`config.mk`:
```
export PLATFORM = ihp-sg13g2
export DESIGN_NAME = writeback_unit
export DESIGN_NICKNAME = d
export VERILOG_FILES = /design/src/rtl/writeback_unit_pkg.sv /design/src/rtl/writeback_unit_load_extender.sv /design/src/rtl/writeback_unit.sv
export SDC_FILE = /design/constraint.sdc
export NUM_CORES = 1
export LEC_CHECK = 0
export BUFFER_PORTS_ARGS = -buffer_cell sg13g2_buf_2
export CORE_ASPECT_RATIO = 0.6
export CORE_MARGIN = 18
export CORE_UTILIZATION = 35
export DETAILED_ROUTE_END_ITERATION = 7
export PLACE_DENSITY = 0.6
export SETUP_SLACK_MARGIN = 0.1
export SYNTH_ARGS = -nofsm -noshare
export SYNTH_HDL_FRONTEND = slang
export SYNTH_HIERARCHICAL = 1
export SYNTH_SLANG_ARGS = --single-unit
```
`constraint.sdc`:
```
create_clock -name clk -period 2.45 [get_ports clk]
set_clock_uncertainty 0.15 [all_clocks]
set_input_delay 0.49 -clock clk [delete_from_list [all_inputs] [get_ports clk]]
set_output_delay 0.49 -clock clk [all_outputs]
set_load 0.01 [all_outputs]
```
`src/rtl/writeback_unit_pkg.sv`:
```
// Shared types and defaults for the writeback stage: source select, load
// types (funct3 encoding) and datapath width defaults.
package writeback_unit_pkg;

  localparam int DATA_WIDTH_DEF     = 32;
  localparam int REG_ADDR_WIDTH_DEF = 5;

  // WB_IMM was added after the original four; earlier encodings are kept.
  typedef enum logic [2:0] {
    WB_ALU  = 3'd0,
    WB_MEM  = 3'd1,
    WB_PC4  = 3'd2,
    WB_NONE = 3'd3,
    WB_IMM  = 3'd4
  } wb_sel_e;

  typedef enum logic [2:0] {
    LB  = 3'b000,
    LH  = 3'b001,
    LW  = 3'b010,
    LD  = 3'b011,
    LBU = 3'b100,
    LHU = 3'b101,
    LWU = 3'b110
  } load_type_e;

endpackage

```
`src/rtl/writeback_unit_load_extender.sv`:
```
// Combinational sub-word load alignment and sign/zero extension.
// Misaligned halves/words use the lane at the offset; the top bits fall off.
module load_extender
  import writeback_unit_pkg::*;
#(
  parameter int DATA_WIDTH = DATA_WIDTH_DEF
) (
  input  logic [DATA_WIDTH-1:0] rdata,
  input  logic [2:0]            offset,
  input  load_type_e            load_type,
  output logic [DATA_WIDTH-1:0] ext_data
);

  localparam logic [2:0] OFF_MASK = (DATA_WIDTH == 64) ? 3'b111 : 3'b011;

  logic [2:0]            lane;
  logic [DATA_WIDTH-1:0] shifted;

  assign lane    = offset & OFF_MASK;
  assign shifted = rdata >> {lane, 3'b000};

  always_comb begin
    ext_data = shifted;
    case (load_type)
      LB:      ext_data = DATA_WIDTH'($signed(shifted[7:0]));
      LH:      ext_data = DATA_WIDTH'($signed(shifted[15:0]));
      LW:      ext_data = DATA_WIDTH'($signed(shifted[31:0]));
      LBU:     ext_data = DATA_WIDTH'(shifted[7:0]);
      LHU:     ext_data = DATA_WIDTH'(shifted[15:0]);
      LWU:     ext_data = DATA_WIDTH'(shifted[31:0]);
      default: ext_data = shifted;
    endcase
  end

endmodule

```
`src/rtl/writeback_unit.sv`:
```
// Registered writeback stage: source select, load extraction, RF write port.
// Non-mem results land one edge after accept; loads hold ready low until rvalid, flush or timeout.
module writeback_unit
  import writeback_unit_pkg::*;
#(
  parameter int DATA_WIDTH     = DATA_WIDTH_DEF,
  parameter int REG_ADDR_WIDTH = REG_ADDR_WIDTH_DEF,
  parameter int MEM_TIMEOUT    = 16
) (
  input  logic                      clk,
  input  logic                      rst,
  input  logic                      WB_valid_i,
  output logic                      WB_ready_o,
  input  wb_sel_e                   WB_WBSel_i,
  input  logic                      WB_reg_write_i,
  input  logic [REG_ADDR_WIDTH-1:0] WB_rd_addr_i,
  input  logic [DATA_WIDTH-1:0]     WB_alu_result_i,
  input  logic [DATA_WIDTH-1:0]     WB_pc_plus4_i,
  input  logic [DATA_WIDTH-1:0]     WB_imm_i,
  input  load_type_e                WB_load_type_i,
  input  logic                      WB_mem_rvalid_i,
  input  logic [DATA_WIDTH-1:0]     WB_mem_rdata_i,
  input  logic                      WB_flush_i,
  output logic                      WB_rf_we_o,
  output logic [REG_ADDR_WIDTH-1:0] WB_rf_waddr_o,
  output logic [DATA_WIDTH-1:0]     WB_writeback_data_o,
  output logic                      WB_stall_o,
  output logic                      WB_timeout_err_o
);

  localparam int CNT_W = (MEM_TIMEOUT > 1) ? $clog2(MEM_TIMEOUT) : 1;
  localparam bit TIMEOUT_EN = (MEM_TIMEOUT != 0);

  typedef enum logic {IDLE = 1'b0, WAIT_MEM = 1'b1} state_e;

  state_e                    state_q, state_d;
  logic [CNT_W-1:0]          cnt_q, cnt_d;
  logic [REG_ADDR_WIDTH-1:0] cap_rd;
  logic                      cap_we;
  wb_sel_e                   cap_sel;
  load_type_e                cap_lt;
  logic [2:0]                cap_off;

  logic                      accept, complete, timeout_hit;
  wb_sel_e                   sel_use;
  logic                      we_use;
  logic [REG_ADDR_WIDTH-1:0] rd_use;
  logic [2:0]                off_use;
  load_type_e                lt_use;
  logic [DATA_WIDTH-1:0]     ext_data, wb_data;

  assign WB_ready_o  = (state_q == IDLE);
  assign WB_stall_o  = ~WB_ready_o;
  assign timeout_hit = TIMEOUT_EN && (cnt_q == CNT_W'(MEM_TIMEOUT - 1));

  // In IDLE a completing instruction comes straight from the ports; in WAIT_MEM from the capture.
  always_comb begin
    sel_use = WB_WBSel_i;
    we_use  = WB_reg_write_i;
    rd_use  = WB_rd_addr_i;
    off_use = WB_alu_result_i[2:0];
    lt_use  = WB_load_type_i;
    if (state_q == WAIT_MEM) begin
      sel_use = cap_sel;
      we_use  = cap_we;
      rd_use  = cap_rd;
      off_use = cap_off;
      lt_use  = cap_lt;
    end
  end

  load_extender #(.DATA_WIDTH(DATA_WIDTH)) u_load_extender (
    .rdata     (WB_mem_rdata_i),
    .offset    (off_use),
    .load_type (lt_use),
    .ext_data  (ext_data)
  );

  always_comb begin
    wb_data = '0;
    case (sel_use)
      WB_ALU:  wb_data = WB_alu_result_i;
      WB_MEM:  wb_data = ext_data;
      WB_PC4:  wb_data = WB_pc_plus4_i;
      WB_IMM:  wb_data = WB_imm_i;
      default: wb_data = '0;
    endcase
  end

  always_comb begin
    state_d  = state_q;
    cnt_d    = cnt_q;
    accept   = 1'b0;
    complete = 1'b0;
    case (state_q)
      IDLE: begin
        cnt_d = '0;
        if (WB_valid_i && !WB_flush_i) begin
          accept = 1'b1;
          if (WB_WBSel_i != WB_MEM || WB_mem_rvalid_i) complete = 1'b1;
          else                                        state_d  = WAIT_MEM;
        end
      end
      WAIT_MEM: begin
        if (WB_flush_i) begin
          state_d = IDLE;
          cnt_d   = '0;
        end else if (WB_mem_rvalid_i) begin
          complete = 1'b1;
          state_d  = IDLE;
          cnt_d    = '0;
        end else if (timeout_hit) begin
          state_d = IDLE;
          cnt_d   = '0;
        end else if (TIMEOUT_EN) begin
          cnt_d = cnt_q + 1'b1;
        end
      end
      default: state_d = IDLE;
    endcase
  end

  always_ff @(posedge clk) begin
    if (rst) begin
      state_q             <= IDLE;
      cnt_q               <= '0;
      cap_rd              <= '0;
      cap_we              <= 1'b0;
      cap_sel             <= WB_ALU;
      cap_lt              <= LB;
      cap_off             <= '0;
      WB_rf_we_o          <= 1'b0;
      WB_rf_waddr_o       <= '0;
      WB_writeback_data_o <= '0;
      WB_timeout_err_o    <= 1'b0;
    end else begin
      state_q    <= state_d;
      cnt_q      <= cnt_d;
      WB_rf_we_o <= 1'b0;
      if (accept) begin
        cap_rd  <= WB_rd_addr_i;
        cap_we  <= WB_reg_write_i;
        cap_sel <= WB_WBSel_i;
        cap_lt  <= WB_load_type_i;
        cap_off <= WB_alu_result_i[2:0];
      end
      if (complete) begin
        WB_rf_we_o          <= we_use && (rd_use != '0) && (sel_use != WB_NONE);
        WB_rf_waddr_o       <= rd_use;
        WB_writeback_data_o <= wb_data;
      end
      if (state_q == WAIT_MEM && !WB_flush_i && !WB_mem_rvalid_i && timeout_hit)
        WB_timeout_err_o <= 1'b1;
    end
  end

endmodule

```
After elaboration in Yosys (flattened, before gate mapping)
Cells that the tools add are included.

Bits in registers: 58. Latch bits: 0. Memory bits (writable): 0. ROM bits: 0. Output and inout port bits: 41. Word-level logic and storage cells: 61. Memories: 0.

Add/subtract/negate cells: 1. $mul: 0. Div/mod/pow operators: 0. Order comparisons: 0. Equal/unequal tests: 9. Shift-type cells: 1. Muxes and demuxes: 24. Bitwise gates (word level): 2. Reduce and logical (&&, ||, !) cells: 13.

Operators with widths (number): $pmux W32 S4 (2); $shr A32 B5 Y32 (1); $mux W1 (12); $mux W4 (3); $eq A3 B3 Y1 const B (3); $pmux W4 S2 (1); $eq A3 B1 Y1 const B (2); $logic_and A1 B1 Y1 (6); $logic_not A3 Y1 (2); $mux W3 (2); $mux W5 (1); $reduce_bool A5 Y1 (1); $add A4 B1 Y4 const B (1); $eq A4 B4 Y1 const B (1); $pmux W1 S2 (2); $eq A3 B2 Y1 const B (1); $ne A3 B1 Y1 const B (1); $ne A3 B2 Y1 const B (1); $logic_not A1 Y1 (2); $mux W2 (1); $not A1 Y1 (2); $reduce_or A2 Y1 (1); $logic_or A1 B1 Y1 (1).

Depth between registers and ports, before layout
Gate-level depths: netlist (run 1).

Depth after elaboration: 7. Gate-level depth with buffers: 13. Mapped depth without buffers: 9.

Cells and area by module
Netlist (run 1), hierarchy kept.

By module, submodules not included: writeback_unit (instances 1, cells an instance 448, area each 7237.6 µm², sequential area each 2890.3 µm²); load_extender (instances 1, cells an instance 123, area each 1253.7 µm², sequential area each 0.0 µm²).

Least setup slack after synthesis (run 1)
No wires, ideal clock.

Path type: register to register. From: reg state_q. To: reg WB_writeback_data_o[18]. Library setup time: 128 ps. Arrival: 1680 ps. Required time: 2172 ps. Setup slack: 492 ps. Stages on the path, launching flop included: 13. Buffers on the path: 3. Clock period less this slack: 1958 ps. Cell sequence: dfrbpq_1 buf_8 buf_1 mux2_1 nor2_1 nand3_1 and3_1 buf_4 o21ai_1 mux2_1 nand2_1 and4_1 nor3_2.

Longest elaborated chain between the ends: 4. Elaborated cells on any way between the ends: 16. Those cells by class: eq/ne: 6; shift: 1; mux: 6; bitwise: 1; reduce/logical: 2.

Ends and longest elaborated chain: start: declaration (RTL line writeback_unit.sv:36) `state_e state_q, state_d;`; start signal: assignment (RTL line writeback_unit.sv:137) `state_q <= state_d;`; $mux W3 * (RTL line writeback_unit.sv:63) `if (state_q == WAIT_MEM) begin`; net lt_use[0] (RTL line writeback_unit.sv:49) `load_type_e lt_use;`; $eq A3 B3 Y1, or another cell as far along (RTL line writeback_unit_load_extender.sv:24) `case (load_type)`; $pmux W32 S4 * (RTL line writeback_unit_load_extender.sv:24); net ext_data[18] (RTL line writeback_unit.sv:50) `logic [DATA_WIDTH-1:0] ext_data, wb_data;`; $pmux W32 S4 * (RTL line writeback_unit.sv:81) `case (sel_use)`; end signal: assignment (RTL line writeback_unit.sv:150) `WB_writeback_data_o <= wb_data;`; end: declaration (RTL line writeback_unit.sv:26) `output logic [DATA_WIDTH-1:0] WB_writeback_data_o,`.

Mark *: on every way through the listed nets, which the timed path passes. The rest lies on a longest branch. A chain may end at the register's enable or synchronous reset.

Final worst setup path (run 1)
From: reg state_q. To: reg WB_writeback_data_o[5].

Longest elaborated chain between the ends: 4. Elaborated cells on any way between the ends: 11. Those cells by class: eq/ne: 3; shift: 1; mux: 5; bitwise: 1; reduce/logical: 1.

Ends and longest elaborated chain: $mux W2 (RTL line writeback_unit.sv:63); $shr A32 B5 Y32 (RTL line writeback_unit_load_extender.sv:20) `assign shifted = rdata >> {lane, 3'b000};`; $pmux W32 S4 (RTL line writeback_unit_load_extender.sv:24); $pmux W32 S4 (RTL line writeback_unit.sv:81).

Several ways; a longest one is shown, not always the timed one.

==> results of run 1 <==
==> cells in the final DEF (no fill, tap or decap), drive strengths merged, types with 2 or more instances in the layout <==
master,n
nor4,2
o21ai,20
mux2,50
and2,15
buf,274
a21o,8
nor2b,22
xor2,3
and4,32
tiehi,58
inv,9
and3,2
nor2,49
a22oi,2
dfrbpq,58
nand2b,9
nand4,3
a21oi,50
nand3,69
nor3,37
nand2,73
==> cell type report <==
cell class              instances  area (sq um)
repair buffers                257          2200
clock buffers                  17           749
inverters                       3          21.8
flip-flops and latches         58          2840
multi-input cells             451          4860
tie cells                      58           421
clock inverters                 6          32.7
fillers                      1451         12300
==> worst paths after layout <==
kind / startpoint / endpoint / slack [ns] / depth (start not counted)
setup / recovery: state_q$_SDFF_PP0_ / WB_writeback_data_o[5]$_SDFFE_PP0P_ / 0.32 / 9
hold / removal: cap_we$_SDFFE_PP0P_ / cap_we$_SDFFE_PP0P_ / 0.15 / 2
setup reg to reg: state_q$_SDFF_PP0_ / WB_writeback_data_o[5]$_SDFFE_PP0P_ / 0.32 / 9
hold reg to reg: cap_we$_SDFFE_PP0P_ / cap_we$_SDFFE_PP0P_ / 0.15 / 2
==> per-layer routing <==
metal | track usage [%] | vias to the layer above | part of all wire [%]
Metal1 | - | 2531 | -
Metal2 | 21.1 | 2253 | 50
Metal3 | 15.8 | 114 | 47
Metal4 | 0.241 | 0 | 2.5
Metal5 | 0 | - | 0
==> critical path: cells and delay by family (launching register included) <==
kind                   cells  cell delay, ns
buffers and inverters      4            0.70
AND/OR/NAND/NOR            4            0.59
flip-flops                 1            0.29
multiplexers               1            0.28
==> power by group <==
part           switching [uW]  total (uW)  internal [uW]
clock network             400        1380            983
registers                18.5        1360           1340
logic                     243         456            213
total                     661        3200           2540
==> stage by stage <==
stage	hold slack [ns]	utilization, %
2_1_floorplan	0.128	-
3_3_place_gp	0.138	44.2
3_5_place_dp	0.144	44.2
4_1_cts	0.151	47.5
5_1_grt	0.166	47.5
6_report	0.150	47.5
==> sequential cells by signal, indices dropped and copies added (netlist names), 2 cells and up <==
name / flops
cap_lt: 3
cap_off: 2
cap_rd: 5
cap_sel: 3
WB_rf_waddr_o: 5
cnt_q: 4
WB_writeback_data_o: 32
==> reports/results.ini, run 1 <==
[power_and_ir_drop]
ir_drop_uv = 9300
p_per_area_mw_per_mm2 = 288
power.leakage_uw = 0.825
p_total_uw = 3200

[sta]
relSlewSlack_pct = 77.4
fin_crit_ns = 2.13
hold_viol = 0
setup_slack_ns = 0.325
final-max-slew-violation-count = 0
tightest_slew_ns = 0.567
rsz0062_at_grt = false
setup_viol = 0
fmax_mhz = 471
drv_fanout = 1
period_share_pct = 86.7
setup_tns_ns = 0

[routing]
dr.pass1.iters = 4
dr_wl_metal3_mm = 12.1
wirelength_metal2_mm = 12.9
drc = 0
drtIter0Drc = 227
metal4_wirelength_um = 647
drt_wl_total_mm = 25.7
ant_nets = 0
vias = 4898
wire_per_inst_um = 30.2
viasPerCell = 5.76

[floorplanning]
taps = 0
die_y_um = 156
initial_utilization_pct = 35.9
fp.coreArea_sq_mm = 0.0234
ioPinCount = 186
die_area_sq_mm = 0.0368
rows = 31
dieWidth_um = 236

[clocking]
cts-root-buf = buf_8
cts_num_sinks = 58
cts_resized = 0
cts.htree.levels = 4
path_clk_slew_ns = 0.03
tritoncts = built
hold_buffers = 0
cts_setup_buffers = 0
clk_path_buf_depth = 2
cts_made_buffers = 17
clk_latency_ns = 0.29

[critical_path]
cp_slowest_cell = dfrbpq_1
end_kind = flip-flop
worst_ep_arrival_time_ns = 2.14
path_class = flip-flop to flip-flop
cp.required_ns = 2.47
cp_slowest_stage_delay_ns = 0.29
crit_chain = buf_1, buf_1, mux2_1, nor2b_2, buf_2, buf_1, nand3_1, and4_1, nor3_2
cp-start-kind = flip-flop
crit_top_cell = buf_1
path_max_fanout = 7

[cells_and_area]
syn2layout_area_growth_pct = 32.4
layout.cells.non_filler = 850
fin_area_sq_mm = 0.0111
drive_above_1_share_pct = 29.1
final_nets = 991
antenna-diode-count = 0

[logic_synthesis]
syn_avg_cell_area_sq_um = 14.8
syn_area_sq_mm = 0.00840
yosys_warnings = 4
syn_inst = 566

[place]
dp_hpwl_mm = 21.8
io_buffer_count = 185
dp_cells = 827
place_ws_ns = 0.256
place.gp.congestion = 0.510
place_area_sq_mm = 0.0103

[global_routing]
antenna_found_initial = 0
grt_pass1_wl_mm = 37.4
grt.total_usage_pct = 9.15
grt_pass1_vias = 5172
overflow = 0
grt_max_degree = 17

[outcome]
status = complete, but fails checks
failed_checks = fanout limit

[job]
maxCapViolCount = 0

[min_path]
hold_path_class = flip-flop to flip-flop

Note: power is estimated with default switching activity, not from simulation.
==> run 2: changes to the inputs <==
Settings changed: ABC_AREA from default to 1.
==> run 2 against run 1 <==
  * The flow still finishes with violations (fanout limit)
  * Combinational power about the same
  * Global-route usage about the same
  * Die area up 2.2%
  * Critical path depth up 2
  * Sequential cell count unchanged
  * Cell area up 2.4%
  * Setup slack better by 0.14 ns
  * First-iteration DRC count down 1.3%
  * Critical endpoint is now WB_writeback_data_o[16]$_SDFFE_PP0P_
  * Largest power group is now registers
==> reports/results.ini, run 2 <==
[outcome]
status = complete, but fails checks
failed_checks = fanout limit

[cells_and_area]
reg.largest.list = WB_writeback_data_o x32, WB_rf_waddr_o x5, cap_rd x5
top_register = WB_writeback_data_o
multi_input_area_sq_mm = 0.00462
layout_commonest_cell = buf_2
largest_register_ffs = 32
syn2layout_area_growth_pct = 32.0
n_fill_cell = 1540
drive_above_1_share_pct = 21.7
final_nets = 1154
final_cell_mix = buf_2 (185), nand3_1 (159), nor2b_1 (92)
antenna-diode-count = 0
finish.utilization_pct = 48.1
regArea_sq_mm = 0.00284
layout.cells.non_filler = 1013

[critical_path]
r2r_slack_ns = 0.46
worst_ep_arrival_time_ns = 2.02
path_buf_inv = 2
worstRegToRegCells = 11
cp_slowest_cell = dfrbpq_1
end_kind = flip-flop
crit_chain = buf_1, a21oi_1, nor2_1, and2_1, nand3_1, buf_1, nand3_1, nand3_1, nand3_1, nor2b_1, nor2b_1
r2r_end = WB_writeback_data_o[16]$_SDFFE_PP0P_
cp_slowest_stage_delay_ns = 0.29
cp.required_ns = 2.48
startpoint = state_q$_SDFF_PP0_
path_max_fanout = 8
path_class = flip-flop to flip-flop
critPathTopFamily = simple AND/OR/NAND/NOR gates
crit_top_cell = nand3_1
cp-start-kind = flip-flop
r2r_start = state_q$_SDFF_PP0_

[sta]
fmax_mhz = 504
setup_viol = 0
drv_fanout = 1
period_share_pct = 81.0
fin_crit_ns = 1.99
rsz0062_at_grt = false
tightest_slew_ns = 0.348
setup_slack_ns = 0.464
hold-worst-slack_ns = 0.121
setup_tns_ns = 0
relSlewSlack_pct = 86.1
final-max-slew-violation-count = 0
hold_viol = 0

[place]
place.gp.congestion = 0.595
dp_cells = 990
place_ws_ns = 0.210
io_buffer_count = 185
dp_hpwl_mm = 22.3

[global_routing]
grt_max_degree = 17
antenna_found_initial = 0
gr-usage-metal2_pct = 18.5
grt_pass1_vias = 5756
grt_pass1_wl_mm = 38.0
grt.total_usage_pct = 9.10
grt_use_metal3_pct = 17.8
grt.busiest_layer = Metal2
grt_use_metal4_pct = 0.0843
overflow = 0

[clocking]
cts-root-buf = buf_8
cts_resized = 0
path_clk_slew_ns = 0.03
cts_setup_buffers = 0
cts_num_sinks = 58
clk_path_buf_depth = 2
hold_buffers = 0
clk_latency_ns = 0.29
tritoncts = built
cts_made_buffers = 17
cts.htree.levels = 4

[floorplanning]
rows = 31
dieWidth_um = 239
ioPinCount = 186
taps = 0
die_y_um = 158
initial_utilization_pct = 36.5
die_area_sq_mm = 0.0376
fp.coreArea_sq_mm = 0.0237

[power_and_ir_drop]
switchingPower_uw = 638
power.share.clock_pct = 42.7
ir_drop_uv = 21600
switching_share_pct = 20.1
power_frac_comb_pct = 14.3
power.leakage_uw = 0.818
p_per_area_mw_per_mm2 = 278
seqPwrFrac_pct = 43.0
p_int_uw = 2530

[min_path]
min_from = cnt_q[0]$_SDFF_PP0_
min_path_cells = 1
min_to = cnt_q[0]$_SDFF_PP0_
hold_path_class = flip-flop to flip-flop

[routing]
wire_per_inst_um = 25.7
ant_nets = 0
dr.pass1.iters = 6
viasPerCell = 5.31
wirelength_metal2_mm = 11.6
drc = 0
vias = 5374
metal4_wirelength_um = 554
drt_wl_total_mm = 26.0
drtIter0Drc = 224
dr_wl_metal3_mm = 13.8

[logic_synthesis]
yosys_warnings = 4
syn_area_sq_mm = 0.00863
syn_avg_cell_area_sq_um = 12.0
syn_inst = 722

[job]
maxCapViolCount = 0

-- run 2: cell count changes in the layout (fill, tap and decap cells not counted), sizes merged, moves of 8 or more --
cell and change:
a21o -8, a21oi +28, and2 -13, and4 -32, buf +12, inv +75
mux2 -50, nand3 +90, nor2 +9, nor2b +76, nor3 -31, o21ai +19
-- run 2: cell type report --
class | instances | share of cell area [%]
Inverter | 78 | 3.88
Multi-Input combinational cell | 527 | 40.6
Clock buffer | 17 | 6.58
Sequential cell | 58 | 24.9
Clock inverter | 6 | 0.287
Timing Repair Buffer | 269 | 20.1
Tie cell | 58 | 3.69
-- run 2: power by group through the flow --
stage / combinational [uW] / clock, uW / sequential [uW]
global placement: 449 / 0 / 1370
finish: 453 / 1360 / 1370
global route: 503 / 1430 / 1370
floorplan: 264 / 0 / 1380
CTS: 450 / 1390 / 1370
detailed placement: 448 / 0 / 1380
-- run 2: how the worst max path moves through the flow --
stage | end | slack [ns] | cells past startpoint
after floorplan | WB_writeback_data_o[19]$_SDFFE_PP0P_ | 0.49 | 15
after global placement | WB_writeback_data_o[16]$_SDFFE_PP0P_ | 0.26 | 13
after detailed placement | WB_writeback_data_o[10]$_SDFFE_PP0P_ | 0.21 | 13
after CTS | WB_writeback_data_o[10]$_SDFFE_PP0P_ | 0.51 | 11
after global routing | WB_writeback_data_o[10]$_SDFFE_PP0P_ | 0.27 | 11
final | WB_writeback_data_o[16]$_SDFFE_PP0P_ | 0.46 | 11
-- run 2: layer usage --
metal	share of wire, %	vias to the layer above
Metal1	-	2917
Metal2	45	2361
Metal3	53	92
Metal4	2.1	4
Metal5	0.20	-
-- run 2: through the flow --
step / instance area (sq um) / power [uW]
3_3_place_gp: 10600 / 1820
6_report: 11400 / 3170
2_1_floorplan: 9050 / 1640
5_1_grt: 11400 / 3300
3_5_place_dp: 10600 / 1820
4_1_cts: 11400 / 3200
